## src/rtl/camera_pkg.sv

```systemverilog
// Shared camera-control types: arbiter state encoding, I2C word width and timeout default.
package camera_pkg;

  localparam int          I2C_WORD_W      = 32;
  localparam logic [15:0] TIMEOUT_CYC_DEF = 16'd50000;

  typedef enum logic [2:0] {
    ST_IDLE     = 3'd0,
    ST_LOAD     = 3'd1,
    ST_WAIT_ACK = 3'd2,
    ST_DROP     = 3'd3,
    ST_DONE     = 3'd4
  } arb_state_t;

  // Round-robin choice: on contention the requester that did not go last wins.
  function automatic logic rr_pick(input logic r0, input logic r1, input logic last);
    if (r0 && r1) return ~last;
    return r1;
  endfunction

endpackage

```

## src/rtl/i2c_arbiter_if.sv

```systemverilog
// Bundle of the two requester handshakes, the shared send_i2c engine port and arbiter status.
interface i2c_arbiter_if;
  import camera_pkg::*;

  logic                  req0_req;
  logic [I2C_WORD_W-1:0] req0_data;
  logic                  req0_ack;
  logic                  req0_err;
  logic                  req1_req;
  logic [I2C_WORD_W-1:0] req1_data;
  logic                  req1_ack;
  logic                  req1_err;
  logic                  i2c_req;
  logic [I2C_WORD_W-1:0] i2c_data;
  logic                  i2c_ack;
  logic                  busy;
  logic                  grant;

  modport slave (
    input  req0_req, req0_data, req1_req, req1_data, i2c_ack,
    output req0_ack, req0_err, req1_ack, req1_err, i2c_req, i2c_data, busy, grant
  );

  modport master (
    output req0_req, req0_data, req1_req, req1_data, i2c_ack,
    input  req0_ack, req0_err, req1_ack, req1_err, i2c_req, i2c_data, busy, grant
  );

endinterface

```

## src/rtl/i2c_arbiter.sv

```systemverilog
// Round-robin arbiter sharing one send_i2c engine between two requesters; i2c_req rises 2 cycles
// after a request is sampled, ack is held until the owner drops req, a stalled engine times out.
module i2c_arbiter
  import camera_pkg::*;
#(
  parameter logic [15:0] TIMEOUT_CYC = TIMEOUT_CYC_DEF
) (
  input  logic         clk_25M,
  input  logic         rst_100,
  i2c_arbiter_if.slave bus
);

  arb_state_t            state, state_nxt;
  logic [15:0]           tmo_cnt, tmo_cnt_nxt;
  logic                  i2c_req_q, i2c_req_nxt;
  logic [I2C_WORD_W-1:0] i2c_data_q, i2c_data_nxt;
  logic                  grant_q, grant_nxt;
  logic                  last_grant, last_grant_nxt;
  logic                  err_q, err_nxt;
  logic                  any_req;
  logic                  own_req;
  logic                  tmo_hit;

  assign any_req = bus.req0_req || bus.req1_req;
  assign own_req = grant_q ? bus.req1_req : bus.req0_req;
  assign tmo_hit = (tmo_cnt == TIMEOUT_CYC - 16'd1);

  always_ff @(posedge clk_25M) begin
    if (rst_100) begin
      state      <= ST_IDLE;
      tmo_cnt    <= '0;
      i2c_req_q  <= 1'b0;
      i2c_data_q <= '0;
      grant_q    <= 1'b0;
      last_grant <= 1'b1;
      err_q      <= 1'b0;
    end else begin
      state      <= state_nxt;
      tmo_cnt    <= tmo_cnt_nxt;
      i2c_req_q  <= i2c_req_nxt;
      i2c_data_q <= i2c_data_nxt;
      grant_q    <= grant_nxt;
      last_grant <= last_grant_nxt;
      err_q      <= err_nxt;
    end
  end

  always_comb begin
    state_nxt = state;
    case (state)
      ST_IDLE:     if (any_req) state_nxt = ST_LOAD;
      ST_LOAD:     state_nxt = ST_WAIT_ACK;
      // A late ack on the timeout cycle still counts as a clean completion.
      ST_WAIT_ACK: begin
        if (bus.i2c_ack)  state_nxt = ST_DROP;
        else if (tmo_hit) state_nxt = ST_DONE;
      end
      ST_DROP:     if (!bus.i2c_ack || tmo_hit) state_nxt = ST_DONE;
      ST_DONE:     if (!own_req) state_nxt = ST_IDLE;
      default:     state_nxt = ST_IDLE;
    endcase
  end

  always_comb begin
    tmo_cnt_nxt    = tmo_cnt;
    i2c_req_nxt    = i2c_req_q;
    i2c_data_nxt   = i2c_data_q;
    grant_nxt      = grant_q;
    last_grant_nxt = last_grant;
    err_nxt        = err_q;
    case (state)
      ST_IDLE: begin
        if (any_req) grant_nxt = rr_pick(bus.req0_req, bus.req1_req, last_grant);
      end
      ST_LOAD: begin
        i2c_data_nxt = grant_q ? bus.req1_data : bus.req0_data;
        i2c_req_nxt  = 1'b1;
        tmo_cnt_nxt  = '0;
        err_nxt      = 1'b0;
      end
      ST_WAIT_ACK: begin
        tmo_cnt_nxt = tmo_cnt + 16'd1;
        if (bus.i2c_ack) begin
          i2c_req_nxt = 1'b0;
        end else if (tmo_hit) begin
          i2c_req_nxt = 1'b0;
          err_nxt     = 1'b1;
        end
      end
      ST_DROP: begin
        tmo_cnt_nxt = tmo_cnt + 16'd1;
        if (!bus.i2c_ack)  err_nxt = 1'b0;
        else if (tmo_hit)  err_nxt = 1'b1;
      end
      ST_DONE: begin
        if (!own_req) last_grant_nxt = grant_q;
      end
      default: ;
    endcase
  end

  assign bus.i2c_req  = i2c_req_q;
  assign bus.i2c_data = i2c_data_q;
  assign bus.busy     = (state != ST_IDLE);
  assign bus.grant    = grant_q;
  assign bus.req0_ack = (state == ST_DONE) && !grant_q;
  assign bus.req1_ack = (state == ST_DONE) &&  grant_q;
  assign bus.req0_err = bus.req0_ack && err_q;
  assign bus.req1_err = bus.req1_ack && err_q;

  ack_exclusive: assert property (@(posedge clk_25M) disable iff (rst_100)
    !(bus.req0_ack && bus.req1_ack));

endmodule

```

## src/flat_wrapper.sv

```systemverilog
// flat-port wrapper written by rule: the top's interface ports become plain ports
module i2c_arbiter_flat import camera_pkg::*;
#(
  parameter logic [15:0] TIMEOUT_CYC = TIMEOUT_CYC_DEF
)
  (clk_25M, rst_100, bus_req0_req, bus_req0_data, bus_req1_req, bus_req1_data, bus_i2c_ack, bus_req0_ack, bus_req0_err, bus_req1_ack, bus_req1_err, bus_i2c_req, bus_i2c_data, bus_busy, bus_grant);
  i2c_arbiter_if bus_i ();
  input  logic clk_25M;
  input  logic rst_100;
  input wire logic [$bits(bus_i.req0_req)-1:0] bus_req0_req;
  input wire logic [$bits(bus_i.req0_data)-1:0] bus_req0_data;
  input wire logic [$bits(bus_i.req1_req)-1:0] bus_req1_req;
  input wire logic [$bits(bus_i.req1_data)-1:0] bus_req1_data;
  input wire logic [$bits(bus_i.i2c_ack)-1:0] bus_i2c_ack;
  output wire logic [$bits(bus_i.req0_ack)-1:0] bus_req0_ack;
  output wire logic [$bits(bus_i.req0_err)-1:0] bus_req0_err;
  output wire logic [$bits(bus_i.req1_ack)-1:0] bus_req1_ack;
  output wire logic [$bits(bus_i.req1_err)-1:0] bus_req1_err;
  output wire logic [$bits(bus_i.i2c_req)-1:0] bus_i2c_req;
  output wire logic [$bits(bus_i.i2c_data)-1:0] bus_i2c_data;
  output wire logic [$bits(bus_i.busy)-1:0] bus_busy;
  output wire logic [$bits(bus_i.grant)-1:0] bus_grant;
  assign bus_i.req0_req = bus_req0_req;
  assign bus_i.req0_data = bus_req0_data;
  assign bus_i.req1_req = bus_req1_req;
  assign bus_i.req1_data = bus_req1_data;
  assign bus_i.i2c_ack = bus_i2c_ack;
  assign bus_req0_ack = bus_i.req0_ack;
  assign bus_req0_err = bus_i.req0_err;
  assign bus_req1_ack = bus_i.req1_ack;
  assign bus_req1_err = bus_i.req1_err;
  assign bus_i2c_req = bus_i.i2c_req;
  assign bus_i2c_data = bus_i.i2c_data;
  assign bus_busy = bus_i.busy;
  assign bus_grant = bus_i.grant;
  i2c_arbiter #(.TIMEOUT_CYC(TIMEOUT_CYC)) u_core (.clk_25M(clk_25M), .rst_100(rst_100), .bus(bus_i));
endmodule
```

## config.mk

```make
export PLATFORM = asap7
export DESIGN_NAME = i2c_arbiter_flat
export DESIGN_NICKNAME = d
export VERILOG_FILES = /design/src/rtl/camera_pkg.sv /design/src/rtl/i2c_arbiter_if.sv /design/src/rtl/i2c_arbiter.sv /design/src/flat_wrapper.sv
export SDC_FILE = /design/constraint.sdc
export NUM_CORES = 1
export LEC_CHECK = 0
export ABC_AREA = 1
export BUFFER_PORTS_ARGS = -buffer_cell BUFx4_ASAP7_75t_R
export CORE_MARGIN = 1
export CORE_UTILIZATION = 45
export CORNER = WC
export DETAILED_ROUTE_END_ITERATION = 8
export GPL_TIMING_DRIVEN = 0
export PLACE_DENSITY = 0.77
export SLEW_MARGIN = 5
export SYNTH_ARGS = -nofsm -noshare
export SYNTH_HDL_FRONTEND = slang
export SYNTH_SLANG_ARGS = --single-unit
```

## constraint.sdc

```tcl
# times in ps, capacitances in fF
create_clock -name clk_25M -period 470 [get_ports clk_25M]
set_input_delay 70.5 -clock clk_25M [delete_from_list [all_inputs] [get_ports clk_25M]]
set_output_delay 70.5 -clock clk_25M [all_outputs]
set_load 10 [all_outputs]
```

* After elaboration in Yosys (flattened, before gate mapping) *
Cells that the tools add are included.
Widths: inputs -> output; s select.

cells by class
  equality and inequality tests = 10
  reductions and logical operators = 20
  bitwise logic cells = 2
  add/subtract/negate cells = 1
  mux-type cells = 21

operator list
  kind                   count
  $mux 32                1
  $pmux 16 s2            1
  $add 16x1->16 const B  1
  $eq 16x16->1 const B   1
  $mux 3                 5
  $pmux 3 s5             1
  $mux 1                 11
  $reduce_and 2->1       4
  $eq 3x2->1 const B     2
  $reduce_bool 3->1      2
  $logic_and 1x1->1      5
  $ne 2x1->1 const B     2
  $ne 2x2->1 const B     2
  $reduce_and 4->1       1
  $reduce_bool 2->1      2
  $eq 3x1->1 const B     1
  $eq 3x3->1 const B     1
  $logic_not 3->1        1
  $ne 3x2->1 const B     1
  $pmux 1 s3             1
  $logic_not 1->1        2
  $logic_or 1x1->1       2
  $not 1->1              2
  $pmux 1 s2             1
  $reduce_or 2->1        1

word-level totals
  bits of input ports = 69
  flip-flop bits (word level) = 55
  output and inout bits = 39
  logic and storage cells = 61

* Depth between registers and ports, before layout *
Gate-level depths: netlist (run 1).

  depth in word-level cells = 5
  gate-level depth with buffers = 8
  mapped depth without buffers = 8

* Least setup slack after synthesis (run 1) *
OpenSTA, ideal clock, no wires.

  kind = flip-flop to output port
  start = register u_core.grant_q (netlist: u_core.bus.grant)
  end = output port bus_req1_ack
  buffers on the path = 2
  slack = 66.4 ps
  data arrival time = 333.1 ps
  data required time = 399.5 ps
  stages on the path, launching flop included = 5
  cells stage by stage = DFFHQNx1 BUFx3 INVx2 BUFx2 AND3x1

on the way
  cells in the longest elaborated chain, start to end = 1

ends and longest elaborated chain
  element                 line                source
  from (decl)             i2c_arbiter.sv:17   logic grant_q, grant_nxt;
  from (signal assigned)  i2c_arbiter.sv:42   grant_q <= grant_nxt;
  $logic_and 1x1->1       i2c_arbiter.sv:107  assign bus.req1_ack = (state == ST_DONE) && grant_q;
  to (decl)               flat_wrapper.sv:17  output wire logic [$bits(bus_i.req1_ack)-1:0] bus_req1_ack;

No other way between the ends.

* Worst setup path in the final report (run 1) *
  start = register u_core.grant_q (netlist: u_core.bus.grant)
  end = output port bus_req0_ack

on the way
  cells in the longest elaborated chain, start to end = 2

ends and longest elaborated chain
  element            line                source
  $logic_not 1->1    i2c_arbiter.sv:106  assign bus.req0_ack = (state == ST_DONE) && !grant_q;
  $logic_and 1x1->1  i2c_arbiter.sv:106
  to (decl)          flat_wrapper.sv:15  output wire logic [$bits(bus_i.req0_ack)-1:0] bus_req0_ack;

No other way between the ends.

==> results.cfg, run 1 <==
[setup_path]
r2r-start = u_core.state[2]
path_class = flop to primary output
startpoint = u_core.bus.grant
worstSetupEndpointType = primary output
worstRegToRegCells = 9
r2r-end = u_core.tmo_cnt[7]
start_kind = flop
arrival_ps = 374
critical_path_peak_fanout = 10
crit_end = bus_req0_ack
cp.required_ps = 400
reg2reg_slack_ps = 66

[layout]
nets = 605
multi_input_area_um2 = 26.7
syn_to_final_growth_pct = 29.5
num-fill-cells = 561
mostFrequentLayoutCells = BUFx4, OA21x2, INVx1
drive_above_1_share_pct = 51.2
final_area_um2 = 61.9
regArea_um2 = 16.0
num_antenna_cells = 0
layout_commonest_cell = BUFx4

[detailed_routing]
wl_um = 1030
drc = 0
routedWlPerCell_um = 1.69
drtIter0Drc = 52
drtAntennaViolNets = 0
drtPass1Iterations = 3
num_vias = 3771
viasPerCell = 6.17

[synth]
synth.ff_latch_count = 55
synth_cell_types = 27
synth_cells = 418
syn_avg_cell_area_um2 = 0.114
syn-num-nets = 487
yosys_warnings = 1
synth_seq_area_share_pct = 33.6
synth_area_um2 = 47.8

[timing]
tightest_slew_ps = 101
fin_setup_tns_ps = 0
maxSlewHeadroom_pct = 68.5
setup_slack_ps = 25.6
max_freq_ghz = 2.25
hold_slack_ps = 26.5
rsz0062_at_grt = no
period_needed_ps = 444
fin_skew_ps = 10.6
fin_crit_sh_pct = 94.6
setup_viol = 0
drv_slew = 0
final_hold_viol_count = 0

[power]
clockPowerShare_pct = 7.8
p_switching_w = 0.000282
ir_drop_v = 0.00473
powerDensity_nw_per_um2 = 10200
p_sw_share_pct = 44.7
intPower_w = 0.000347
total_power_w = 0.000630
combPwrFrac_pct = 63.7
pwr-share-seq_pct = 28.5
leakage_nw = 852

[clocking]
htreeDepth = 2
cts.sinks = 55
root_buffer = BUFx2
cts.path.max_buffers = 2
clk-insertion-delay-late_ps = 88
clk_pin_slew_ps = 79
cts_buffers = 5
tritoncts = done

[global_route]
grt_max_degree = 20
gr-total-overflow = 0
grt_pass1_wl_um = 1710
grt_pass1_vias = 3707
grt_util_all_layers_pct = 8.50

[die]
ioPinCount = 108
die_area_um2 = 151
dieHeight_um = 12.3
die_w_um = 12.3
core_area_um2 = 102
start_util_pct = 46.6
rows = 37

[run]
cap_violations = 0

[place]
io_buffer_count = 106
pre_cts_ws_ps = 87.5
placed_area_um2 = 60.7
place_congestion = 0.518
dp_hpwl_um = 828

[worst_hold_path]
hp-class = input pin to flop

[outcome]
status = finished, final reports clean
power by group through the flow:
stage,registers (W),clock network (W),logic (W)
after global routing,0.000181,0.0000536,0.000417
after global placement,0.000185,0,0.000392
final,0.000180,0.0000492,0.000401
after CTS,0.000180,0.0000500,0.000397
after detailed placement,0.000185,0,0.000396
after floorplan,0.000184,0,0.000307
stage by stage:
stage	instances	util (%)
4_1_cts	607	60.0
3_5_place_dp	598	59.3
5_1_grt	611	60.4
6_report	611	60.4
3_3_place_gp	598	59.3
2_1_floorplan	418	-
per-layer routing:
metal | routed length, um | GRT usage, % | vias to the layer above
M3 | 462 | 16.5 | 169
M4 | 102 | 2.39 | 56
M2 | 419 | 20.0 | 1971
M6 | 0 | 0 | 0
M7 | 0 | 0 | -
M1 | - | - | 1575
M5 | 50 | 2.58 | 0
flip-flops by register name, summed over array words and instances, names as in the netlist:
register and cells:
u_core.bus.grant 1, u_core.state 3, u_core.last_grant 1, u_core.bus.i2c_req 1, u_core.tmo_cnt 16, u_core.err_q 1
u_core.bus.i2c_data 32
critical path, cell delays in order (launching register included):
cell and delay, ps:
DFFHQNx1 90, BUFx3 46, BUFx2 54, AND3x1 42, BUFx4 52
cell usage after synthesis:
library cell	instances	area, um2
NAND2x1	39	3.41
AOI221x1	1	0.204
INVx1	59	2.58
BUFx2	18	1.31
BUFx3	2	0.175
AOI21x1	17	1.98
BUFx6f	3	0.437
BUFx5	1	0.117
OAI21x1	7	0.816
OR4x1	1	0.102
INVx3	1	0.0729
NOR2x1	19	1.66
INVx2	4	0.233
OA211x2	2	0.233
AND3x1	12	1.05
OR4x2	1	0.117
INVx6	1	0.117
NOR2x2	5	0.729
AND2x2	40	3.50
NAND3x1	3	0.481
AND4x1	2	0.204
NAND2x2	3	0.437
OR3x1	5	0.437
DFFHQNx1	55	16.0
OR2x4	1	0.117
AO21x1	44	3.85
OA21x2	72	7.35
layout make-up:
class / count / area share (%)
tap: 74 / 3.49
sequential: 55 / 25.9
clock inverter: 1 / 0.165
multi-input combinational: 274 / 43.2
buffer: 23 / 3.18
timing repair buffer: 112 / 18.3
clock buffer: 7 / 0.896
inverter: 65 / 4.90
cells by family (layout without fill, tap and decap cells):
group / Yosys count / count (layout) / share of synthesized area (%)
flip-flops: 55 / 55 / 33.6
AND/OR/NAND/NOR: 131 / 131 / 25.6
buffers and inverters: 89 / 208 / 10.6
AO/OA/AOI/OAI: 143 / 143 / 30.2
timing repair:
| action | CTS | global route |
|---|---|---|
| endpoints found under the setup margin | 3 | 4 |
| pin swaps | 0 | 1 |
| hold buffers | 1 | 0 |
| setup buffers | 1 | 4 |
| gates resized for setup | 1 | 4 |
| endpoints found under the hold margin | 1 | 0 |
how the worst min path moves through the flow:
stage | startpoint | endpoint | slack, ps | cells after the start
after floorplan | u_core.err_q | u_core.err_q | 76 | 1
after global placement | u_core.err_q | u_core.err_q | 78 | 1
after detailed placement | u_core.err_q | u_core.err_q | 80 | 1
after CTS | rst_100 | u_core.state[0] | 22 | 3
after global routing | rst_100 | u_core.state[0] | 21 | 3
final | rst_100 | u_core.state[0] | 27 | 3
Power figures use the tool's default switching activity.
==> inputs of run 2 (changes only) <==
--- a/config.mk
+++ b/config.mk
@@ -7,12 +7,13 @@
 export LEC_CHECK = 0
 export ABC_AREA = 1
 export BUFFER_PORTS_ARGS = -buffer_cell BUFx4_ASAP7_75t_R
-export CORE_MARGIN = 1
-export CORE_UTILIZATION = 45
+export CORE_MARGIN = 1.2
+export CORE_UTILIZATION = 53
 export CORNER = WC
 export DETAILED_ROUTE_END_ITERATION = 8
 export GPL_TIMING_DRIVEN = 0
-export PLACE_DENSITY = 0.77
+export PLACE_DENSITY = 0.88
+export SKIP_CTS_REPAIR_TIMING = 1
 export SLEW_MARGIN = 5
 export SYNTH_ARGS = -nofsm -noshare
 export SYNTH_HDL_FRONTEND = slang
==> results.cfg, run 2 (synthesis gave the netlist of run 1 again) <==
[layout]
largest_reg_flops = 32
layout_commonest_cell = BUFx4
nets = 603
finish.utilization_pct = 71.3
num_antenna_cells = 0
syn_to_final_growth_pct = 29.6
drive_above_1_share_pct = 50.8
mostFrequentLayoutCells = BUFx4, OA21x2, INVx1

[clocking]
htreeDepth = 2
cts_buffers = 5
root_buffer = BUFx2
clk-insertion-delay-late_ps = 87
tritoncts = done
cts.path.max_buffers = 2
cts.sinks = 55
clk_pin_slew_ps = 76

[setup_path]
start_kind = flop
path_class = flop to primary output
critical_path_peak_fanout = 8
arrival_ps = 382
cp.required_ps = 400
worstSetupEndpointType = primary output

[global_route]
grt_pass1_vias = 3677
gr-total-overflow = 0
grt_pass1_wl_um = 1700
grt_max_degree = 17
grt_util_all_layers_pct = 9.07

[timing]
drv_slew = 0
hold_slack_ps = 28.0
setup_slack_ps = 17.9
max_freq_ghz = 2.21
fin_crit_sh_pct = 96.2
tightest_slew_ps = 103
rsz0062_at_grt = no
fin_skew_ps = 9.99
period_needed_ps = 452
final_hold_viol_count = 0
maxSlewHeadroom_pct = 67.7
setup_viol = 0

[detailed_routing]
viasPerCell = 6.35
drtPass1Iterations = 3
routedWlPerCell_um = 1.75
drtAntennaViolNets = 0
wl_um = 1060
drtIter0Drc = 62
num_vias = 3830
drc = 0

[run]
cap_violations = 0

[place]
io_buffer_count = 106
place_congestion = 0.549
pre_cts_ws_ps = 90.9
dp_hpwl_um = 836

[die]
core_area_um2 = 86.8
die_area_um2 = 141
ioPinCount = 108
die_w_um = 11.9
dieHeight_um = 11.9
rows = 34
start_util_pct = 55.1

[power]
powerDensity_nw_per_um2 = 10400
total_power_w = 0.000644
ir_drop_v = 0.00465
leakage_nw = 859

[worst_hold_path]
hp-class = input pin to flop

[outcome]
status = finished, final reports clean
==> run 2: worst paths after layout <==
kind                         from  depth (start not counted)                end  slack [ps]
setup / recovery  u_core.state[1]                          5           bus_busy          18
hold / removal            rst_100                          3    u_core.state[0]          28
setup reg to reg  u_core.state[2]                          9  u_core.tmo_cnt[7]          60
hold reg to reg      u_core.err_q                          1       u_core.err_q          76
==> run 2: worst max-delay path: stages, from the launching register on <==
cell	delay, ps
DFFHQNx1	96
BUFx6f	39
NAND2x1	35
NOR2x1	40
INVx1	25
BUFx4	56
==> run 2: power by group <==
group | switching (W) | internal [W]
Clock | 0.0000343 | 0.0000340
Combinational | 0.000235 | 0.000160
Sequential | 0.0000109 | 0.000169
Total | 0.000280 | 0.000363
==> run 2: metrics by stage <==
step | std cells | area (um2) | TNS [ps]
final | 603 | 61.9 | 0
after global routing | 603 | 61.9 | 0
after CTS | 600 | 61.6 | -48.2
after detailed placement | 592 | 60.6 | 0
after global placement | 592 | 60.6 | 0
after floorplan | 418 | 47.8 | 0
==> run 2: layout make-up <==
| class | count | area, um2 |
|---|---|---|
| clock buffers | 8 | 1.08 |
| multi-input cells | 274 | 26.7 |
| repair buffers | 110 | 11.1 |
| fillers | 445 | 24.9 |
| plain buffers | 23 | 1.97 |
| flip-flops and latches | 55 | 16.0 |
| inverters | 65 | 3.02 |
| well taps | 68 | 1.98 |
==> run 2: routing by layer <==
layer / track usage, % / wire length (um) / up-vias
M5: 2.56 / 53 / 0
M2: 21.4 / 405 / 1984
M1: - / - / 1571
M4: 2.59 / 117 / 62
M7: 0 / 0 / -
M3: 17.7 / 480 / 213
M6: 0 / 0 / 0
==> inputs of run 3 (changes only) <==
--- a/config.mk
+++ b/config.mk
@@ -12,6 +12,7 @@
 export CORNER = WC
 export DETAILED_ROUTE_END_ITERATION = 8
 export GPL_TIMING_DRIVEN = 0
+export HOLD_SLACK_MARGIN = 6.0
 export PLACE_DENSITY = 0.88
 export SKIP_CTS_REPAIR_TIMING = 1
 export SLEW_MARGIN = 5
==> constraint.sdc (replaced) <==
# times in ps, capacitances in fF
create_clock -name clk_25M -period 470 [get_ports clk_25M]
set_input_delay 70.5 -clock clk_25M [delete_from_list [all_inputs] [get_ports clk_25M]]
set_output_delay 70.5 -clock clk_25M [all_outputs]
set_load 5 [all_outputs]
==> results.cfg, run 3 (synthesis gave the netlist of run 1 again) <==
[detailed_routing]
num_vias = 3811
routedWlPerCell_um = 1.75
drtPass1Iterations = 2
drtIter0Drc = 63
drtAntennaViolNets = 0
wl_um = 1060
viasPerCell = 6.32
drc = 0

[timing]
tightest_slew_ps = 103
drv_slew = 0
maxSlewHeadroom_pct = 67.8
fin_setup_tns_ps = 0
final_hold_viol_count = 0
max_freq_ghz = 2.23
period_needed_ps = 449
fin_skew_ps = 10.3
setup_slack_ps = 21.0
fin_crit_sh_pct = 95.5
setup_viol = 0
rsz0062_at_grt = no

[power]
intPower_w = 0.000362
leakage_nw = 858
p_sw_share_pct = 37.7
ir_drop_v = 0.00388
powerDensity_nw_per_um2 = 9420
clockPowerShare_pct = 11.7
combPwrFrac_pct = 57.4
p_switching_w = 0.000220
pwr-share-seq_pct = 30.9
total_power_w = 0.000583

[die]
ioPinCount = 108
core_area_um2 = 86.8
die_w_um = 11.9
die_area_um2 = 141
start_util_pct = 55.1
dieHeight_um = 11.9
rows = 34

[layout]
num_antenna_cells = 0
drive_above_1_share_pct = 50.8
multi_input_area_um2 = 26.7
nets = 603
mostFrequentLayoutCells = BUFx4, OA21x2, INVx1
layout_commonest_cell = BUFx4
num-fill-cells = 444
largest_reg_flops = 32
layoutNonFillerInstCount = 603
finish.utilization_pct = 71.3
regArea_um2 = 16.0
syn_to_final_growth_pct = 29.5

[run]
cap_violations = 0

[place]
place_inst = 592
io_buffer_count = 106
dp_hpwl_um = 836
place_congestion = 0.549
pre_cts_ws_ps = 100

[clocking]
cts.sinks = 55
cts.path.max_buffers = 2
clk-insertion-delay-late_ps = 87
tritoncts = done
htreeDepth = 2
clk_pin_slew_ps = 79
cts_buffers = 5
root_buffer = BUFx2

[global_route]
grt_max_degree = 17
gr-total-overflow = 0
grt_util_all_layers_pct = 9.07
grt_pass1_vias = 3677
grt_pass1_wl_um = 1700

[setup_path]
path_class = flop to primary output
cp.required_ps = 400
critical_path_peak_fanout = 19
arrival_ps = 379
worstSetupEndpointType = primary output
start_kind = flop

[worst_hold_path]
hp-class = input pin to flop

[outcome]
status = finished, final reports clean
-- run 3: final timing paths --
path	startpoint	end	slack, ps	cells after the start
worst max-delay path	u_core.bus.grant	bus_req1_err	21	4
worst min-delay path	rst_100	u_core.state[0]	29	3
worst max register to register	u_core.state[2]	u_core.tmo_cnt[7]	60	9
worst min register to register	u_core.err_q	u_core.err_q	76	1
-- run 3: layout make-up --
type                            count  share of cell area (%)
Inverter                           65                    4.85
Sequential cell                    55                    25.9
Timing Repair Buffer              110                    18.0
Multi-Input combinational cell    274                    43.1
Clock buffer                        8                    1.74
Tap cell                           68                    3.20
Buffer                             23                    3.18
-- run 3: critical path, cell delays in order, from the launching register on --
cell and delay (ps):
DFFHQNx1 91, BUFx3 46, INVx2 57, AND3x1 49, BUFx4 44
-- run 3: per-stage QoR --
stage	cell area, um2	hold WS, ps
after floorplan	47.8	75.6
after global placement	60.6	78.2
after detailed placement	60.6	78.8
after CTS	61.6	0.903
after global routing	61.9	26.5
final	61.9	28.8
-- run 3: power by group through the flow --
stage	logic (W)	registers, W	clock network [W]
after floorplan	0.000246	0.000184	0
after CTS	0.000334	0.000180	0.0000687
after global routing	0.000348	0.000182	0.0000717
final	0.000334	0.000180	0.0000683
after global placement	0.000330	0.000185	0
after detailed placement	0.000333	0.000185	0
-- run 3: layer usage --
layer / GRT usage, % / routed length [um] / up-vias
M6: 0 / 0 / 0
M2: 21.4 / 417 / 1973
M4: 2.59 / 111 / 62
M3: 17.7 / 469 / 205
M7: 0 / 0 / -
M5: 2.56 / 57 / 0
M1: - / - / 1571
